**src/rtl/sync_fifo_if.sv**
```systemverilog
// sync_fifo_if: producer/consumer handshake bundle for sync_fifo.
// master drives requests, slave (the FIFO) drives data and status.
interface sync_fifo_if #(
  parameter int WIDTH = 8,
  parameter int DEPTH = 16
);
  localparam int AW = $clog2(DEPTH);

  logic             wrEn;
  logic [WIDTH-1:0] wrData;
  logic             rdEn;
  logic             clrErr;
  logic [WIDTH-1:0] rdData;
  logic             rdValid;
  logic             full;
  logic             empty;
  logic             almostFull;
  logic             almostEmpty;
  logic [AW:0]      count;
  logic             overflow;
  logic             underflow;

  modport master (
    output wrEn,
    output wrData,
    output rdEn,
    output clrErr,
    input  rdData,
    input  rdValid,
    input  full,
    input  empty,
    input  almostFull,
    input  almostEmpty,
    input  count,
    input  overflow,
    input  underflow
  );

  modport slave (
    input  wrEn,
    input  wrData,
    input  rdEn,
    input  clrErr,
    output rdData,
    output rdValid,
    output full,
    output empty,
    output almostFull,
    output almostEmpty,
    output count,
    output overflow,
    output underflow
  );
endinterface

```
**src/rtl/sync_fifo.sv**
```systemverilog
// sync_fifo: single-clock FIFO with occupancy count, thresholds,
// sticky error flags and optional first-word-fall-through read.
module sync_fifo #(
  parameter int WIDTH = 8,
  parameter int DEPTH = 16,
  parameter int AF_TH = DEPTH - 2,
  parameter int AE_TH = 2,
  parameter int FWFT  = 0
) (
  input  logic        clk,
  input  logic        rst,
  sync_fifo_if.slave  bus
);
  localparam int AW = $clog2(DEPTH);

  localparam logic [AW:0] FULL_C = (AW+1)'(DEPTH);
  localparam logic [AW:0] AF_C   = (AW+1)'(AF_TH);
  localparam logic [AW:0] AE_C   = (AW+1)'(AE_TH);

  logic [WIDTH-1:0] mem_q [DEPTH];

  logic [AW-1:0] wr_ptr_q, wr_ptr_d;
  logic [AW-1:0] rd_ptr_q, rd_ptr_d;
  logic [AW:0]   count_q, count_d;
  logic          ovf_q, ovf_d;
  logic          unf_q, unf_d;

  logic full_w;
  logic empty_w;
  logic wr_acc;
  logic rd_acc;

  assign full_w  = (count_q == FULL_C);
  assign empty_w = (count_q == '0);
  assign wr_acc  = bus.wrEn & ~full_w;
  assign rd_acc  = bus.rdEn & ~empty_w;

  always_comb begin
    wr_ptr_d = wr_ptr_q;
    rd_ptr_d = rd_ptr_q;
    count_d  = count_q;
    if (wr_acc) wr_ptr_d = wr_ptr_q + AW'(1);
    if (rd_acc) rd_ptr_d = rd_ptr_q + AW'(1);
    unique case ({wr_acc, rd_acc})
      2'b10:   count_d = count_q + (AW+1)'(1);
      2'b01:   count_d = count_q - (AW+1)'(1);
      default: count_d = count_q;
    endcase
  end

  // A new error event wins over a same-cycle clear.
  always_comb begin
    ovf_d = (ovf_q & ~bus.clrErr) | (bus.wrEn & full_w);
    unf_d = (unf_q & ~bus.clrErr) | (bus.rdEn & empty_w);
  end

  always_ff @(posedge clk) begin
    if (wr_acc) mem_q[wr_ptr_q] <= bus.wrData;
  end

  always_ff @(posedge clk or posedge rst) begin
    if (rst) begin
      wr_ptr_q <= '0;
      rd_ptr_q <= '0;
      count_q  <= '0;
      ovf_q    <= 1'b0;
      unf_q    <= 1'b0;
    end else begin
      wr_ptr_q <= wr_ptr_d;
      rd_ptr_q <= rd_ptr_d;
      count_q  <= count_d;
      ovf_q    <= ovf_d;
      unf_q    <= unf_d;
    end
  end

  generate
    if (FWFT != 0) begin : g_fwft
      assign bus.rdData  = mem_q[rd_ptr_q];
      assign bus.rdValid = ~empty_w;
    end else begin : g_std
      logic [WIDTH-1:0] rd_data_q, rd_data_d;
      logic             rd_vld_q, rd_vld_d;

      always_comb begin
        rd_data_d = rd_data_q;
        rd_vld_d  = rd_acc;
        if (rd_acc) rd_data_d = mem_q[rd_ptr_q];
      end

      always_ff @(posedge clk or posedge rst) begin
        if (rst) begin
          rd_data_q <= '0;
          rd_vld_q  <= 1'b0;
        end else begin
          rd_data_q <= rd_data_d;
          rd_vld_q  <= rd_vld_d;
        end
      end

      assign bus.rdData  = rd_data_q;
      assign bus.rdValid = rd_vld_q;
    end
  endgenerate

  assign bus.full        = full_w;
  assign bus.empty       = empty_w;
  assign bus.almostFull  = (count_q >= AF_C);
  assign bus.almostEmpty = (count_q <= AE_C);
  assign bus.count       = count_q;
  assign bus.overflow    = ovf_q;
  assign bus.underflow   = unf_q;
endmodule

```
**src/flat_wrapper.sv**
```systemverilog
// flat-port wrapper written by rule: the top's interface ports become plain ports
module sync_fifo_flat 
#(
  parameter int WIDTH = 8,
  parameter int DEPTH = 16,
  parameter int AF_TH = DEPTH - 2,
  parameter int AE_TH = 2,
  parameter int FWFT  = 0
)
  (clk, rst, bus_wrEn, bus_wrData, bus_rdEn, bus_clrErr, bus_rdData, bus_rdValid, bus_full, bus_empty, bus_almostFull, bus_almostEmpty, bus_count, bus_overflow, bus_underflow);
  sync_fifo_if #(.WIDTH(WIDTH), .DEPTH(DEPTH)) bus_i ();
  input  logic clk;
  input  logic rst;
  input wire logic [$bits(bus_i.wrEn)-1:0] bus_wrEn;
  input wire logic [$bits(bus_i.wrData)-1:0] bus_wrData;
  input wire logic [$bits(bus_i.rdEn)-1:0] bus_rdEn;
  input wire logic [$bits(bus_i.clrErr)-1:0] bus_clrErr;
  output wire logic [$bits(bus_i.rdData)-1:0] bus_rdData;
  output wire logic [$bits(bus_i.rdValid)-1:0] bus_rdValid;
  output wire logic [$bits(bus_i.full)-1:0] bus_full;
  output wire logic [$bits(bus_i.empty)-1:0] bus_empty;
  output wire logic [$bits(bus_i.almostFull)-1:0] bus_almostFull;
  output wire logic [$bits(bus_i.almostEmpty)-1:0] bus_almostEmpty;
  output wire logic [$bits(bus_i.count)-1:0] bus_count;
  output wire logic [$bits(bus_i.overflow)-1:0] bus_overflow;
  output wire logic [$bits(bus_i.underflow)-1:0] bus_underflow;
  assign bus_i.wrEn = bus_wrEn;
  assign bus_i.wrData = bus_wrData;
  assign bus_i.rdEn = bus_rdEn;
  assign bus_i.clrErr = bus_clrErr;
  assign bus_rdData = bus_i.rdData;
  assign bus_rdValid = bus_i.rdValid;
  assign bus_full = bus_i.full;
  assign bus_empty = bus_i.empty;
  assign bus_almostFull = bus_i.almostFull;
  assign bus_almostEmpty = bus_i.almostEmpty;
  assign bus_count = bus_i.count;
  assign bus_overflow = bus_i.overflow;
  assign bus_underflow = bus_i.underflow;
  sync_fifo #(.WIDTH(WIDTH), .DEPTH(DEPTH), .AF_TH(AF_TH), .AE_TH(AE_TH), .FWFT(FWFT)) u_core (.clk(clk), .rst(rst), .bus(bus_i));
endmodule
```
**config.mk**
```make
export PLATFORM = ihp-sg13g2
export DESIGN_NAME = sync_fifo_flat
export DESIGN_NICKNAME = d
export VERILOG_FILES = /design/src/rtl/sync_fifo_if.sv /design/src/rtl/sync_fifo.sv /design/src/flat_wrapper.sv
export SDC_FILE = /design/constraint.sdc
export NUM_CORES = 1
export LEC_CHECK = 0
export BUFFER_PORTS_ARGS = -buffer_cell sg13g2_buf_2
export CORE_ASPECT_RATIO = 1.2
export CORE_MARGIN = 25
export CORE_UTILIZATION = 50
export DETAILED_ROUTE_END_ITERATION = 10
export PLACE_DENSITY_LB_ADDON = 0.08
export SYNTH_ARGS = -nofsm -noshare
export SYNTH_HDL_FRONTEND = slang
export SYNTH_SLANG_ARGS = --single-unit
```
**constraint.sdc**
```tcl
create_clock -name clk -period 1.5 [get_ports clk]
set_input_delay 0.075 -clock clk [delete_from_list [all_inputs] [get_ports clk]]
set_output_delay 0.075 -clock clk [all_outputs]
set_load 0.05 [all_outputs]
```
After elaboration in Yosys (flattened, before gate mapping)
Memory sizes are Yosys's and may differ from the RTL's. A register that Yosys moved wholly into a read port is not among the register bits. Cells that the tools add are included.

Memory bits (writable): 128. Input bits: 13. Word-level logic and storage cells: 32. Output and inout port bits: 20. Bits in registers: 16. Memories: 1.

Memories: u_core.mem_q (depth 16, bits a word 8, rd ports 1, clocked after Yosys merged registers in 1, write ports 1, RTL line sync_fifo.sv:20) `logic [WIDTH-1:0] mem_q [DEPTH];`.

Bitwise gates (word level): 11. Muxes and demuxes: 3. Add/sub/neg operators: 4. $lt $le $gt $ge: 2. Eq/ne operators: 3. Reduce and logical (&&, ||, !) cells: 2.

Operators with widths (number): $pmux 5 s2 (1); $add 4x1->4 const B (2); $and 1x1->1 (6); $add 5x1->5 const B (1); $eq 5x5->1 const B (1); $ge 5x4->1 const B (1); $le 5x2->1 const B (1); $logic_not 5->1 (1); $sub 5x1->5 const B (1); $not 1->1 (3); $eq 2x1->1 const B (1); $eq 2x2->1 const B (1); $mux 1 (2); $or 1x1->1 (2); $reduce_bool 2->1 (1).

Longest topological paths before layout
Gate-level depths: netlist of run 1.

Depth after elaboration: 5. Mapped depth: 7. Depth with buffers taken out: 5.

Least setup slack after synthesis of run 1
Ideal clock, no wire load.

Path type: register -> register. From: reg u_core.count_q[0], in the netlist u_core.bus.count[0]. To: mem u_core.mem_q[11][0]. Cell stages (with the launch flop): 7. Slack: 216 ps. Arrival time: 1161 ps. Path buffers: 2. Required time: 1378 ps. Cell sequence: dfrbpq_1 > buf_16 > nor4_2 > a21oi_2 > and4_2 > buf_4 > mux2_1.

Word-level cells in the longest chain between the ends: 5.

Ends and longest elaborated chain: start: declaration (RTL line sync_fifo.sv:24) `logic [AW:0] count_q, count_d;`; start signal: assignment (RTL line sync_fifo.sv:71) `count_q <= count_d;`; $eq 5x5->1 (RTL line sync_fifo.sv:33) `assign full_w = (count_q == FULL_C);`; $not 1->1 (RTL line sync_fifo.sv:35) `assign wr_acc = bus.wrEn & ~full_w;`; $and 1x1->1 (RTL line sync_fifo.sv:35); $mux 1 (RTL line sync_fifo.sv:58) `if (wr_acc) mem_q[wr_ptr_q] <= bus.wrData;`; $mux 1 (not written as such) (RTL line sync_fifo.sv:58); end: declaration (RTL line sync_fifo.sv:20).

No other way between the ends.

==> out/results.txt, run 1 <==
share of cells above drive strength 1 - 15.66%
Peak supply drop - 21.07 mV
# rows - 46
Routed WL - 21.24 mm
crit-path max cell delay - 330 ps
Max Fclk - 734.0 MHz
Routed Antenna Nets - 0
Worst-Skew Late Latency - 360 ps
I/O Buffers - 32
worst endpoint required time - 1750 ps
Via Count - 4141
largest net degree at the start of global routing - 17
WL/cell - 29.71 um
Worst setup startpoint - u_core.rd_ptr_q[1]$_DFFE_PP0P_
crit-path cells - buf_1, mux4_1, mux4_1, mux2_1
max_slew headroom - 79.89%
final setup fails - 0
Crit Path Class - register to register
Int Pwr - 14.31 mW
clk_skew - 4.290 ps
clock root buffer - buf_8
Area Growth Syn to Fin - 20.91%
Buf/Inv on CP - 1
Arrival @ worst endpoint - 1610 ps
CTS tree - built
fin area - 15990 um^2
combinational share of power - 26.6%
die span in x - 198.5 um
worst min path class - input pin to register
initial core utilization - 51.45%
post-synthesis register bit count - 152
Post-DP Area - 14280 um^2
initial DRC count - 145
LEAKAGE - 743.5 nW
TritonCTS Buffers - 49
RSZ-0062 raised after global routing - no
Die Ht - 228.2 um
Max Slew Vio Count - 0
CP top delay family - multiplexers
slowest CP cell - mux4_1
NetSw - 4.009 mW
initial antenna violation count - 0
Tot GR Track Use - 6.504%
Initial DRT Pass Iterations - 4
Sw Share - 21.88%
Longest Clk Path Bufs - 3
power per cell area - 1146 nW/um^2
Synth Instances - 482
DRC errors left - 0
post-DP HPWL - 15.55 mm
Reg clk slew, reported paths - 30 ps
Clk pwr share - 24.8%
Worst R2R Start - u_core.rd_ptr_q[1]$_DFFE_PP0P_
Final GP Congestion - 0.5060
n_diodes - 0
tap cells - 0
outcome - complete, but fails checks
yosys warns - 1
Clock Sinks - 152
post-synthesis sequential area ratio - 56.30%
slew at the pin closest to its max-slew limit - 504.3 ps
Die Area - 45290 um^2
area of the multi-input gates - 4942 um^2
global-route wire length before repair - 33.10 mm
H-Tree Depth - 5
Fin. Hold Viols - 0
final worst path period share - 90.83%
failing checks - max-fanout violations
syn avg cell area - 27.44 um^2
CP dominant cell by count - mux4_1
post_cts resized - 0
Flop pwr share - 48.6%
Synth top area share - 56.30%
area leader, netlist - dfrbpq_1
startpoint type of the worst setup path - register
GRT overflow - 0
Yosys cell types - 35
Critical Path Fanout Max - 6
synthesized cell area - 13230 um^2
final net count - 722
Seq. cell area - 7446 um^2
Min Clock Period, post-route - 1362 ps
ranking of synthesized cells by area - dfrbpq_1 56%, mux2_1 21%, mux4_1 9.8%, buf_8 2.5%, buf_1 1.2%
Hold Crit Start - bus_wrData[0]
fillers - 1169
max-fanout violation count - 1
vias in the first global route - 4759
io pins - 33
CP endpoint kind - register
Placeable Area - 25710 um^2
TNS Setup - 0 ps
routed vias/inst - 5.792
Primary FF master, synth - dfrbpq_1
max_cap viols - 0
-- metrics by stage --
step	cells	hold slack [ps]	utilization, %	power, mW	setup slack [ps]
after floorplan	609	185.8	-	12.80	216.3
after global placement	648	278.1	55.55	13.78	154.2
after detailed placement	648	279.8	55.55	13.87	123.7
after CTS	715	52.16	62.21	18.47	114.8
after global routing	715	53.26	62.21	19.12	27.82
final	715	71.26	62.21	18.32	137.6
-- per-layer routing --
layer	track usage (%)	wire length, um	part of all wire (%)	vias to the layer above
Metal5	0	20	0.094	-
Metal3	11.07	10050	47	27
Metal4	0	108	0.51	2
Metal2	15.38	11070	52	1883
Metal1	-	-	-	2229
-- final cells by class --
| class | instances | area share, % |
|---|---|---|
| Clock buffer | 49 | 9.406 |
| Timing Repair Buffer | 104 | 6.796 |
| Tie cell | 128 | 5.809 |
| Clock inverter | 8 | 0.2723 |
| Multi-Input combinational cell | 267 | 30.91 |
| Inverter | 7 | 0.2496 |
| Sequential cell | 152 | 46.56 |
-- power by group through the flow --
stage	clock, mW	sequential [mW]	combinational [mW]
floorplan	0	8.88	3.93
global placement	0	8.93	4.85
detailed placement	0	8.98	4.90
CTS	4.59	8.94	4.95
global route	4.77	9.08	5.27
finish	4.54	8.90	4.88
-- state kept, by name, indices dropped and copies added, names as in the netlist --
| name | cells |
|---|---|
| u_core.bus.rdData | 8 |
| u_core.bus.underflow | 1 |
| u_core.mem_q | 128 |
| u_core.rd_ptr_q | 4 |
| u_core.bus.overflow | 1 |
| u_core.bus.count | 5 |
| u_core.wr_ptr_q | 4 |
| u_core.bus.rdValid | 1 |
-- cells by family after synthesis --
family                 after synthesis  synth area share (%)
flip-flops                         152                 56.30
buffers and inverters               62                 6.283
other                                1               0.05487
AND/OR/NAND/NOR                     58                 4.403
multiplexers                       189                 31.06
XOR/XNOR                            11                 1.207
AO/OA/AOI/OAI                        9                0.6993
-- tightest hold or removal path, cell delays in order --
cell    delay (ps)
buf_2           60
buf_1          130
mux2_1         130
-- cells in the final DEF, fill, tap and decap left out, types with 2 or more instances in the layout --
cell,netlist,routed
dlygate4sd3_1,0,10
nand2b_1,3,3
nand3b_1,2,2
and3_1,2,2
a21oi_1,2,2
buf_4,10,2
inv_1,6,14
mux4_1,34,34
and2_1,2,2
mux2_1,155,155
and4_2,3,3
buf_1,21,39
nor2b_1,8,8
buf_8,14,42
dfrbpq_1,152,152
nand3_1,16,16
or2_2,2,2
buf_2,8,44
nor3_1,3,3
o21ai_1,4,4
xor2_1,2,2
nor2_1,4,4
tiehi,1,128
nand2_1,5,5
nand4_1,3,3
xnor2_1,9,9
buf_16,2,16
-- final timing paths --
path / end / slack [ps] / cells past startpoint
min in group asynchronous: u_core.bus.count[1]$_DFFE_PP0P_ / 110 / 2
min reg2reg: u_core.bus.rdData[7]$_DFFE_PP0P_ / 310 / 1
max in group asynchronous: u_core.wr_ptr_q[2]$_DFFE_PP0P_ / 1110 / 3
max: u_core.bus.rdData[4]$_DFFE_PP0P_ / 140 / 4
max reg2reg: u_core.bus.rdData[4]$_DFFE_PP0P_ / 140 / 4
min: u_core.mem_q[7][0]$_DFFE_PP_ / 70 / 3
-- cells in the mapped netlist (3+ instances only) --
master and number:
mux2_1 155, buf_8 14, nand4_1 3, nor3_1 3
nand2_1 5, and4_2 3, o21ai_1 4, nand3_1 16
buf_4 10, inv_1 6, nand2b_1 3, mux4_1 34
nor2b_1 8, dfrbpq_1 152, xnor2_1 9, buf_1 21
buf_2 8, nor2_1 4
-- timing repair --
action	in CTS	in global routing
hold buffers	10	0
setup buffers	0	0
endpoints found under the hold margin	20	0
Note: power is estimated with default switching activity, not from simulation.
==> run 2: changes to the inputs <==
- ABC_AREA: unset -> 1
==> run 2 against run 1 <==
  * The run still ends with max-fanout violations unresolved
  * Total power decreased by 2.7%
  * Synthesized area decreased by 1.5%
  * Utilization increased by 1.2 points
  * Synthesized cell count increased by 62%
  * Wire length increased by 26%
  * Critical path depth increased by 8
  * Worst setup slack got worse by 31 ps
  * Critical path type unchanged
==> out/results.txt, run 2 <==
Clock Sinks - 152 (unchanged)
Via Count - 6199 (+50%)
n_diodes - 0 (unchanged)
Max Fclk - 717.8 MHz (-2.2%)
ranking of synthesized cells by area - dfrbpq_1 57%, o21ai_1 11%, nand2_1 8.8%, nand3_1 4.7%, nand2b_1 3.4%
share of cells above drive strength 1 - 13.61% (-2.1 points)
dpl cells - 981 (+51%)
commonest non-fill, non-tap cells in the layout - 158 x nand2_1, 152 x o21ai_1, 151 x dfrbpq_1, 128 x tiehi, 75 x buf_1
crit-path max cell delay - 230 ps (-100 ps)
commonest cells in the netlist - 158 x nand2_1, 152 x dfrbpq_1, 152 x o21ai_1, 67 x nand3_1, 49 x nand2b_1
initial DRC count - 416 (+190%)
Peak supply drop - 34.67 mV (+65%)
Final GP Congestion - 0.5201 (+2.8%)
Sw Share - 27.65% (+5.8 points)
post-DP HPWL - 20.12 mm (+29%)
# rows - 46 (unchanged)
power per cell area - 1100 nW/um^2 (-4.0%)
Critical Path Fanout Max - 8 (+2)
failing checks - max-fanout violations
max reg flops - 128 (unchanged)
die span in x - 197.4 um (-0.55%)
Primary FF master, synth - dfrbpq_1
worst min path class - input pin to register
Clk pwr share - 25.7% (+0.9 points)
Synth Instances - 782 (+62%)
crit-path cells - nor2_2, nand3_1, nand2_2, buf_1, nand2_2, nor2_2, a21oi_2, nand2_2, nand3_1, nand2_1, nor2b_2, nor2b_2
Crit Path Class - register to register
largest register by flop count - u_core.mem_q
most frequent cell after synthesis - nand2_1
TritonCTS Buffers - 49 (unchanged)
I/O Buffers - 32 (unchanged)
area leader, netlist - dfrbpq_1
synthesized cell area - 13030 um^2 (-1.5%)
tap cells - 0 (unchanged)
CP dominant cell by count - nand2_2
worst endpoint required time - 1750 ps (about the same)
DRC errors left - 0 (unchanged)
vias in the first global route - 6109 (+28%)
max_slew headroom - 88.48% (+8.6 points)
routed vias/inst - 5.898 (+1.8%)
io pins - 33 (unchanged)
WL/cell - 25.55 um (-14%)
final net count - 1058 (+47%)
outcome - complete, but fails checks
max_cap viols - 0 (unchanged)
Initial DRT Pass Iterations - 4 (unchanged)
Longest Clk Path Bufs - 3 (unchanged)
final worst path period share - 92.87% (+2.0 points)
clk_skew - 9.122 ps (+4.832 ps)
post-synthesis sequential area ratio - 57.14% (+0.84 points)
slew at the pin closest to its max-slew limit - 288.9 ps (-215.4 ps)
Flop pwr share - 48.7% (about the same)
Worst-Skew Late Latency - 370 ps (about the same)
initial antenna violation count - 0 (unchanged)
NetSw - 4.929 mW (+23%)
worst r2r path cells - 12 (+8)
Tot GR Track Use - 8.068% (+1.6 points)
CP endpoint kind - register
fin cells - 1051 (+47%)
global-route wire length before repair - 41.21 mm (+25%)
combinational share of power - 25.7% (-0.9 points)
clock root buffer - buf_8
initial core utilization - 51.03% (-0.42 points)
yosys warns - 1 (unchanged)
Area Growth Syn to Fin - 24.32%
Placeable Area - 25540 um^2 (-0.65%)
CTS tree - built
max-fanout violation count - 1 (unchanged)
fillers - 1322 (+13%)
startpoint type of the worst setup path - register
Die Ht - 226.9 um (-0.58%)
Routed WL - 26.85 mm (+26%)
Synth top area share - 57.14% (+0.84 points)
Max Slew Vio Count - 0 (unchanged)
GRT overflow - 0 (unchanged)
Arrival @ worst endpoint - 1650 ps (+40 ps)
post-synthesis register bit count - 152 (unchanged)
Routed Antenna Nets - 0 (unchanged)
RSZ-0062 raised after global routing - yes
syn avg cell area - 16.67 um^2 (-39%)
Int Pwr - 12.90 mW (-9.9%)
Die Area - 44780 um^2 (-1.1%)
Yosys cell types - 28 (-20%)
largest net degree at the start of global routing - 17 (unchanged)
Fin. Hold Viols - 0 (unchanged)
TNS Setup - 0 ps (unchanged)
commonest non-fill, non-tap cell in the layout - nand2_1
H-Tree Depth - 5 (unchanged)
slowest CP cell - dfrbpq_1
cell depth of the worst hold path - 3 (unchanged)
final setup fails - 0 (unchanged)
Min Clock Period, post-route - 1393 ps (+30.64 ps)
Reg clk slew, reported paths - 30 ps (about the same)
LEAKAGE - 682.8 nW (-8.2%)
## run 2: cell count changes after synthesis, moves of 13 or more
cell,previous run,this run
mux2_1,155,0
a21oi_1,2,32
nand3_1,16,67
nor2_1,4,17
nand2_1,5,158
mux4_1,34,0
nand2_2,0,23
inv_1,6,31
o21ai_1,4,152
nand2b_1,3,49
## run 2: power by group through the flow
| stage | clock, mW | sequential, mW | combinational [mW] |
|---|---|---|---|
| 2_1_floorplan | 0 | 8.71 | 2.91 |
| 3_3_place_gp | 0 | 8.67 | 4.38 |
| 3_5_place_dp | 0 | 8.71 | 4.45 |
| 4_1_cts | 4.61 | 8.68 | 4.51 |
| 5_1_grt | 4.82 | 8.81 | 5.07 |
| 6_report | 4.58 | 8.67 | 4.57 |
## run 2: path summary, 6_finish.rpt
check | start | end | slack [ps]
max in group asynchronous | rst | u_core.bus.count[3]$_DFFE_PP0P_ | 1140
max | u_core.bus.count[2]$_DFFE_PP0P_ | u_core.bus.count[3]$_DFFE_PP0P_ | 110
min | bus_wrData[3] | u_core.mem_q[9][3]$_DFFE_PP_ | 30
min reg2reg | u_core.mem_q[1][2]$_DFFE_PP_ | u_core.mem_q[1][2]$_DFFE_PP_ | 280
max reg2reg | u_core.bus.count[2]$_DFFE_PP0P_ | u_core.bus.count[3]$_DFFE_PP0P_ | 110
min in group asynchronous | rst | u_core.bus.rdData[3]$_DFFE_PP0P_ | 70
## run 2: kinds of logic after synthesis
family,share of synthesized area [%]
AO/OA/AOI/OAI,14.81
AND/OR/NAND/NOR,21.40
other,0.05569
flip-flops,57.14
buffers and inverters,5.485
XOR/XNOR,1.114
## run 2: per-stage QoR
stage	hold slack, ps	setup WS, ps	power, mW	utilization, %	instance area, um^2
after CTS	7.945	10.54	17.80	63.05	16100
after detailed placement	231.4	70.24	13.16	56.61	14460
after global placement	233.2	125.1	13.04	56.61	14460
final	28.78	106.9	17.83	63.44	16200
after global routing	1.337	-34.18	18.70	63.44	16200
after floorplan	156.1	28.29	11.63	-	13960
## run 2: final cells by class
cell class / instances / area [um^2] / share of cell area [%]
flip-flops and latches: 152 / 7448 / 45.97
multi-input cells: 546 / 4872 / 30.07
clock buffers: 49 / 1504 / 9.283
repair buffers: 136 / 1230 / 7.592
tie cells: 128 / 929.0 / 5.733
inverters: 32 / 176.0 / 1.086
clock inverters: 8 / 43.55 / 0.2688
## run 2: per-layer routing
metal | up-vias | track usage, % | wire [um]
Metal1 | 3148 | - | -
Metal4 | 2 | 0.2864 | 1190
Metal3 | 172 | 12.01 | 11140
Metal5 | - | 0 | 4
Metal2 | 2877 | 21.00 | 14510
## run 2: critical path, delay by kind of cell (launching register included)
kind	cells	cell delay (ps)
compound gates	1	70
buf+inv	1	110
flops	1	230
simple gates	10	860
## run 2: what timing repair did
action                                 CTS  global route
endpoints found under the hold margin    8             0
resized for setup                        0             5
setup endpoints to repair                0            71
setup buffers                            0             7
hold buffers                             6             0
==> run 3: changes to the inputs <==
- HOLD_SLACK_MARGIN: unset -> 0.05
==> run 3 against run 2 <==
  * The flow still finishes with violations (max-fanout violations)
  * Sequential power hardly changed
  * Largest power group unchanged
  * Cell area rose by 0.71%
  * Register-to-register slack about the same
  * Wire length grew 0.14%
==> out/results.txt, run 3 (same netlist as run 2, synthesis figures left out) <==
Area Growth Syn to Fin - 25.20%
largest register by flop count - u_core.mem_q
CP top delay family - simple AND/OR/NAND/NOR gates
cell depth of the worst hold path - 3 (unchanged)
final net count - 1065 (+0.66%)
commonest non-fill, non-tap cell in the layout - nand2_1
final worst slack - 104.5 ps (-2.446 ps)
max reg flops - 128 (unchanged)
Placeable Area - 25540 um^2 (unchanged)
worst endpoint required time - 1750 ps (about the same)
RSZ-0062 raised after global routing - yes
max_slew headroom - 88.75% (+0.27 points)
Initial DRT Pass Iterations - 4 (unchanged)
crit-path cells - nor2_2, nand3_1, nand2_2, buf_1, nand2_2, nor2_2, a21oi_2, nand2_2, nand3_1, nand2_1, nor2b_2, nor2b_2
area of the multi-input gates - 4872 um^2 (unchanged)
I/O Buffers - 32 (unchanged)
Routed Antenna Nets - 0 (unchanged)
Die Area - 44780 um^2 (unchanged)
routed vias/inst - 5.881 (-0.29%)
slew at the pin closest to its max-slew limit - 282.1 ps (-6.824 ps)
clk_skew - 9.198 ps (+0.07647 ps)
Longest Clk Path Bufs - 3 (unchanged)
Final GP Congestion - 0.5201 (unchanged)
LEAKAGE - 678.1 nW (-0.69%)
power per cell area - 1093 nW/um^2 (-0.61%)
WL/cell - 25.41 um (-0.52%)
TNS Setup - 0 ps (unchanged)
Fin. Hold Viols - 0 (unchanged)
die span in x - 197.4 um (unchanged)
initial DRC count - 345 (-17%)
outcome - complete, but fails checks
tap cells - 0 (unchanged)
# rows - 46 (unchanged)
worst min path class - input pin to register
Die Ht - 226.9 um (unchanged)
final setup fails - 0 (unchanged)
initial core utilization - 51.03% (unchanged)
CTS tree - built
Buf/Inv on CP - 1 (unchanged)
Tot GR Track Use - 8.088% (+0.020 points)
H-Tree Depth - 5 (unchanged)
Critical Path Fanout Max - 8 (unchanged)
commonest non-fill, non-tap cells in the layout - 158 x nand2_1, 152 x o21ai_1, 151 x dfrbpq_1, 128 x tiehi, 75 x buf_1
Crit Path Class - register to register
Reg clk slew, reported paths - 30 ps (about the same)
Clock Sinks - 152 (unchanged)
Util after Layout - 63.89% (+0.45 points)
slowest CP cell - dfrbpq_1
fin cells - 1058 (+0.67%)
Max Fclk - 716.6 MHz (-0.18%)
share of cells above drive strength 1 - 13.52% (-0.090 points)
TritonCTS Buffers - 49 (unchanged)
Worst R2R Start - u_core.bus.count[2]$_DFFE_PP0P_
Hold Crit Start - bus_clrErr
Min Clock Period, post-route - 1396 ps (+2.446 ps)
Pwr Total - 17.84 mW (about the same)
CP dominant cell by count - nand2_2
CP endpoint kind - register
initial antenna violation count - 0 (unchanged)
Worst-Skew Late Latency - 370 ps (about the same)
global-route wire length before repair - 41.35 mm (+0.33%)
Peak supply drop - 34.66 mV (about the same)
startpoint type of the worst setup path - register
clock root buffer - buf_8
Min-Delay Endpoint - u_core.bus.overflow$_DFF_PP0_
Arrival @ worst endpoint - 1650 ps (about the same)
post-DP HPWL - 20.12 mm (unchanged)
max-fanout violation count - 1 (unchanged)
Seq. cell area - 7448 um^2 (unchanged)
io pins - 33 (unchanged)
Via Count - 6222 (+0.37%)
dpl cells - 981 (unchanged)
failing checks - max-fanout violations
fillers - 1313 (-0.68%)
pre-CTS setup slack - 70.24 ps (unchanged)
GRT overflow - 0 (unchanged)
Max Slew Vio Count - 0 (unchanged)
vias in the first global route - 6139 (+0.49%)
n_diodes - 0 (unchanged)
R2R setup slack - 100 ps (about the same)
largest net degree at the start of global routing - 17 (unchanged)
final worst path period share - 93.03% (+0.16 points)
r2r endpoint - u_core.bus.count[3]$_DFFE_PP0P_
DRC errors left - 0 (unchanged)
crit-path max cell delay - 230 ps (about the same)
Routed WL - 26.89 mm (+0.14%)
worst r2r path cells - 12 (unchanged)
max_cap viols - 0 (unchanged)
==> run 3: changes by cell type in the layout (fill, tap and decap cells not counted) <==
cell / change
dlygate4sd3_1: +7
==> run 3: final cells by class <==
| cell class | count | area share, % |
|---|---|---|
| Timing Repair Buffer | 143 | 8.240 |
| Tie cell | 128 | 5.693 |
| Clock buffer | 49 | 9.218 |
| Sequential cell | 152 | 45.65 |
| Multi-Input combinational cell | 546 | 29.86 |
| Clock inverter | 8 | 0.2669 |
| Inverter | 32 | 1.079 |
==> run 3: how the worst max path moves through the flow <==
stage | from | endpoint | slack [ps] | depth (start not counted)
6_report | u_core.bus.count[2]$_DFFE_PP0P_ | u_core.bus.count[3]$_DFFE_PP0P_ | 100 | 12
5_1_grt | u_core.bus.count[2]$_DFFE_PP0P_ | u_core.bus.count[3]$_DFFE_PP0P_ | -30 | 12
4_1_cts | u_core.bus.count[2]$_DFFE_PP0P_ | u_core.mem_q[7][2]$_DFFE_PP_ | 10 | 7
3_5_place_dp | u_core.bus.count[2]$_DFFE_PP0P_ | u_core.mem_q[7][2]$_DFFE_PP_ | 70 | 7
3_3_place_gp | u_core.bus.count[2]$_DFFE_PP0P_ | u_core.mem_q[7][6]$_DFFE_PP_ | 130 | 7
2_1_floorplan | u_core.bus.count[2]$_DFFE_PP0P_ | u_core.bus.count[4]$_DFFE_PP0P_ | 30 | 12
==> run 3: timing repair <==
item,CTS,global route
resized for setup,0,5
endpoints found under the setup margin,0,71
hold buffers,13,0
setup buffers,0,7
endpoints found under the hold margin,28,0
==> run 3: per-stage QoR <==
step           hold slack, ps  instance area [um^2]
2_1_floorplan           156.1                 13960
3_3_place_gp            233.2                 14460
3_5_place_dp            231.4                 14460
4_1_cts                 200.7                 16220
5_1_grt                 185.9                 16320
6_report                253.4                 16320
==> run 3: layer usage <==
layer | track usage [%] | vias to the layer above | wire [um] | part of all wire, %
Metal1 | - | 3164 | - | -
Metal2 | 21.09 | 2882 | 14610 | 54
Metal3 | 12.00 | 172 | 11170 | 42
Metal4 | 0.2864 | 4 | 1097 | 4.1
Metal5 | 0 | - | 6 | 0.022
==> run 3: where the power goes <==
group / internal, mW / switching, mW
Combinational: 1.75 / 2.84
Sequential: 7.98 / 0.691
Clock: 3.17 / 1.41
==> run 3: worst reg2reg max path, stage by stage, from the launching register on <==
cell	delay [ps]
dfrbpq_1	230
nor2_2	110
nand3_1	120
nand2_2	150
buf_1	110
nand2_2	110
nor2_2	110
a21oi_2	70
nand2_2	50
nand3_1	70
nand2_1	70
nor2b_2	40
nor2b_2	40
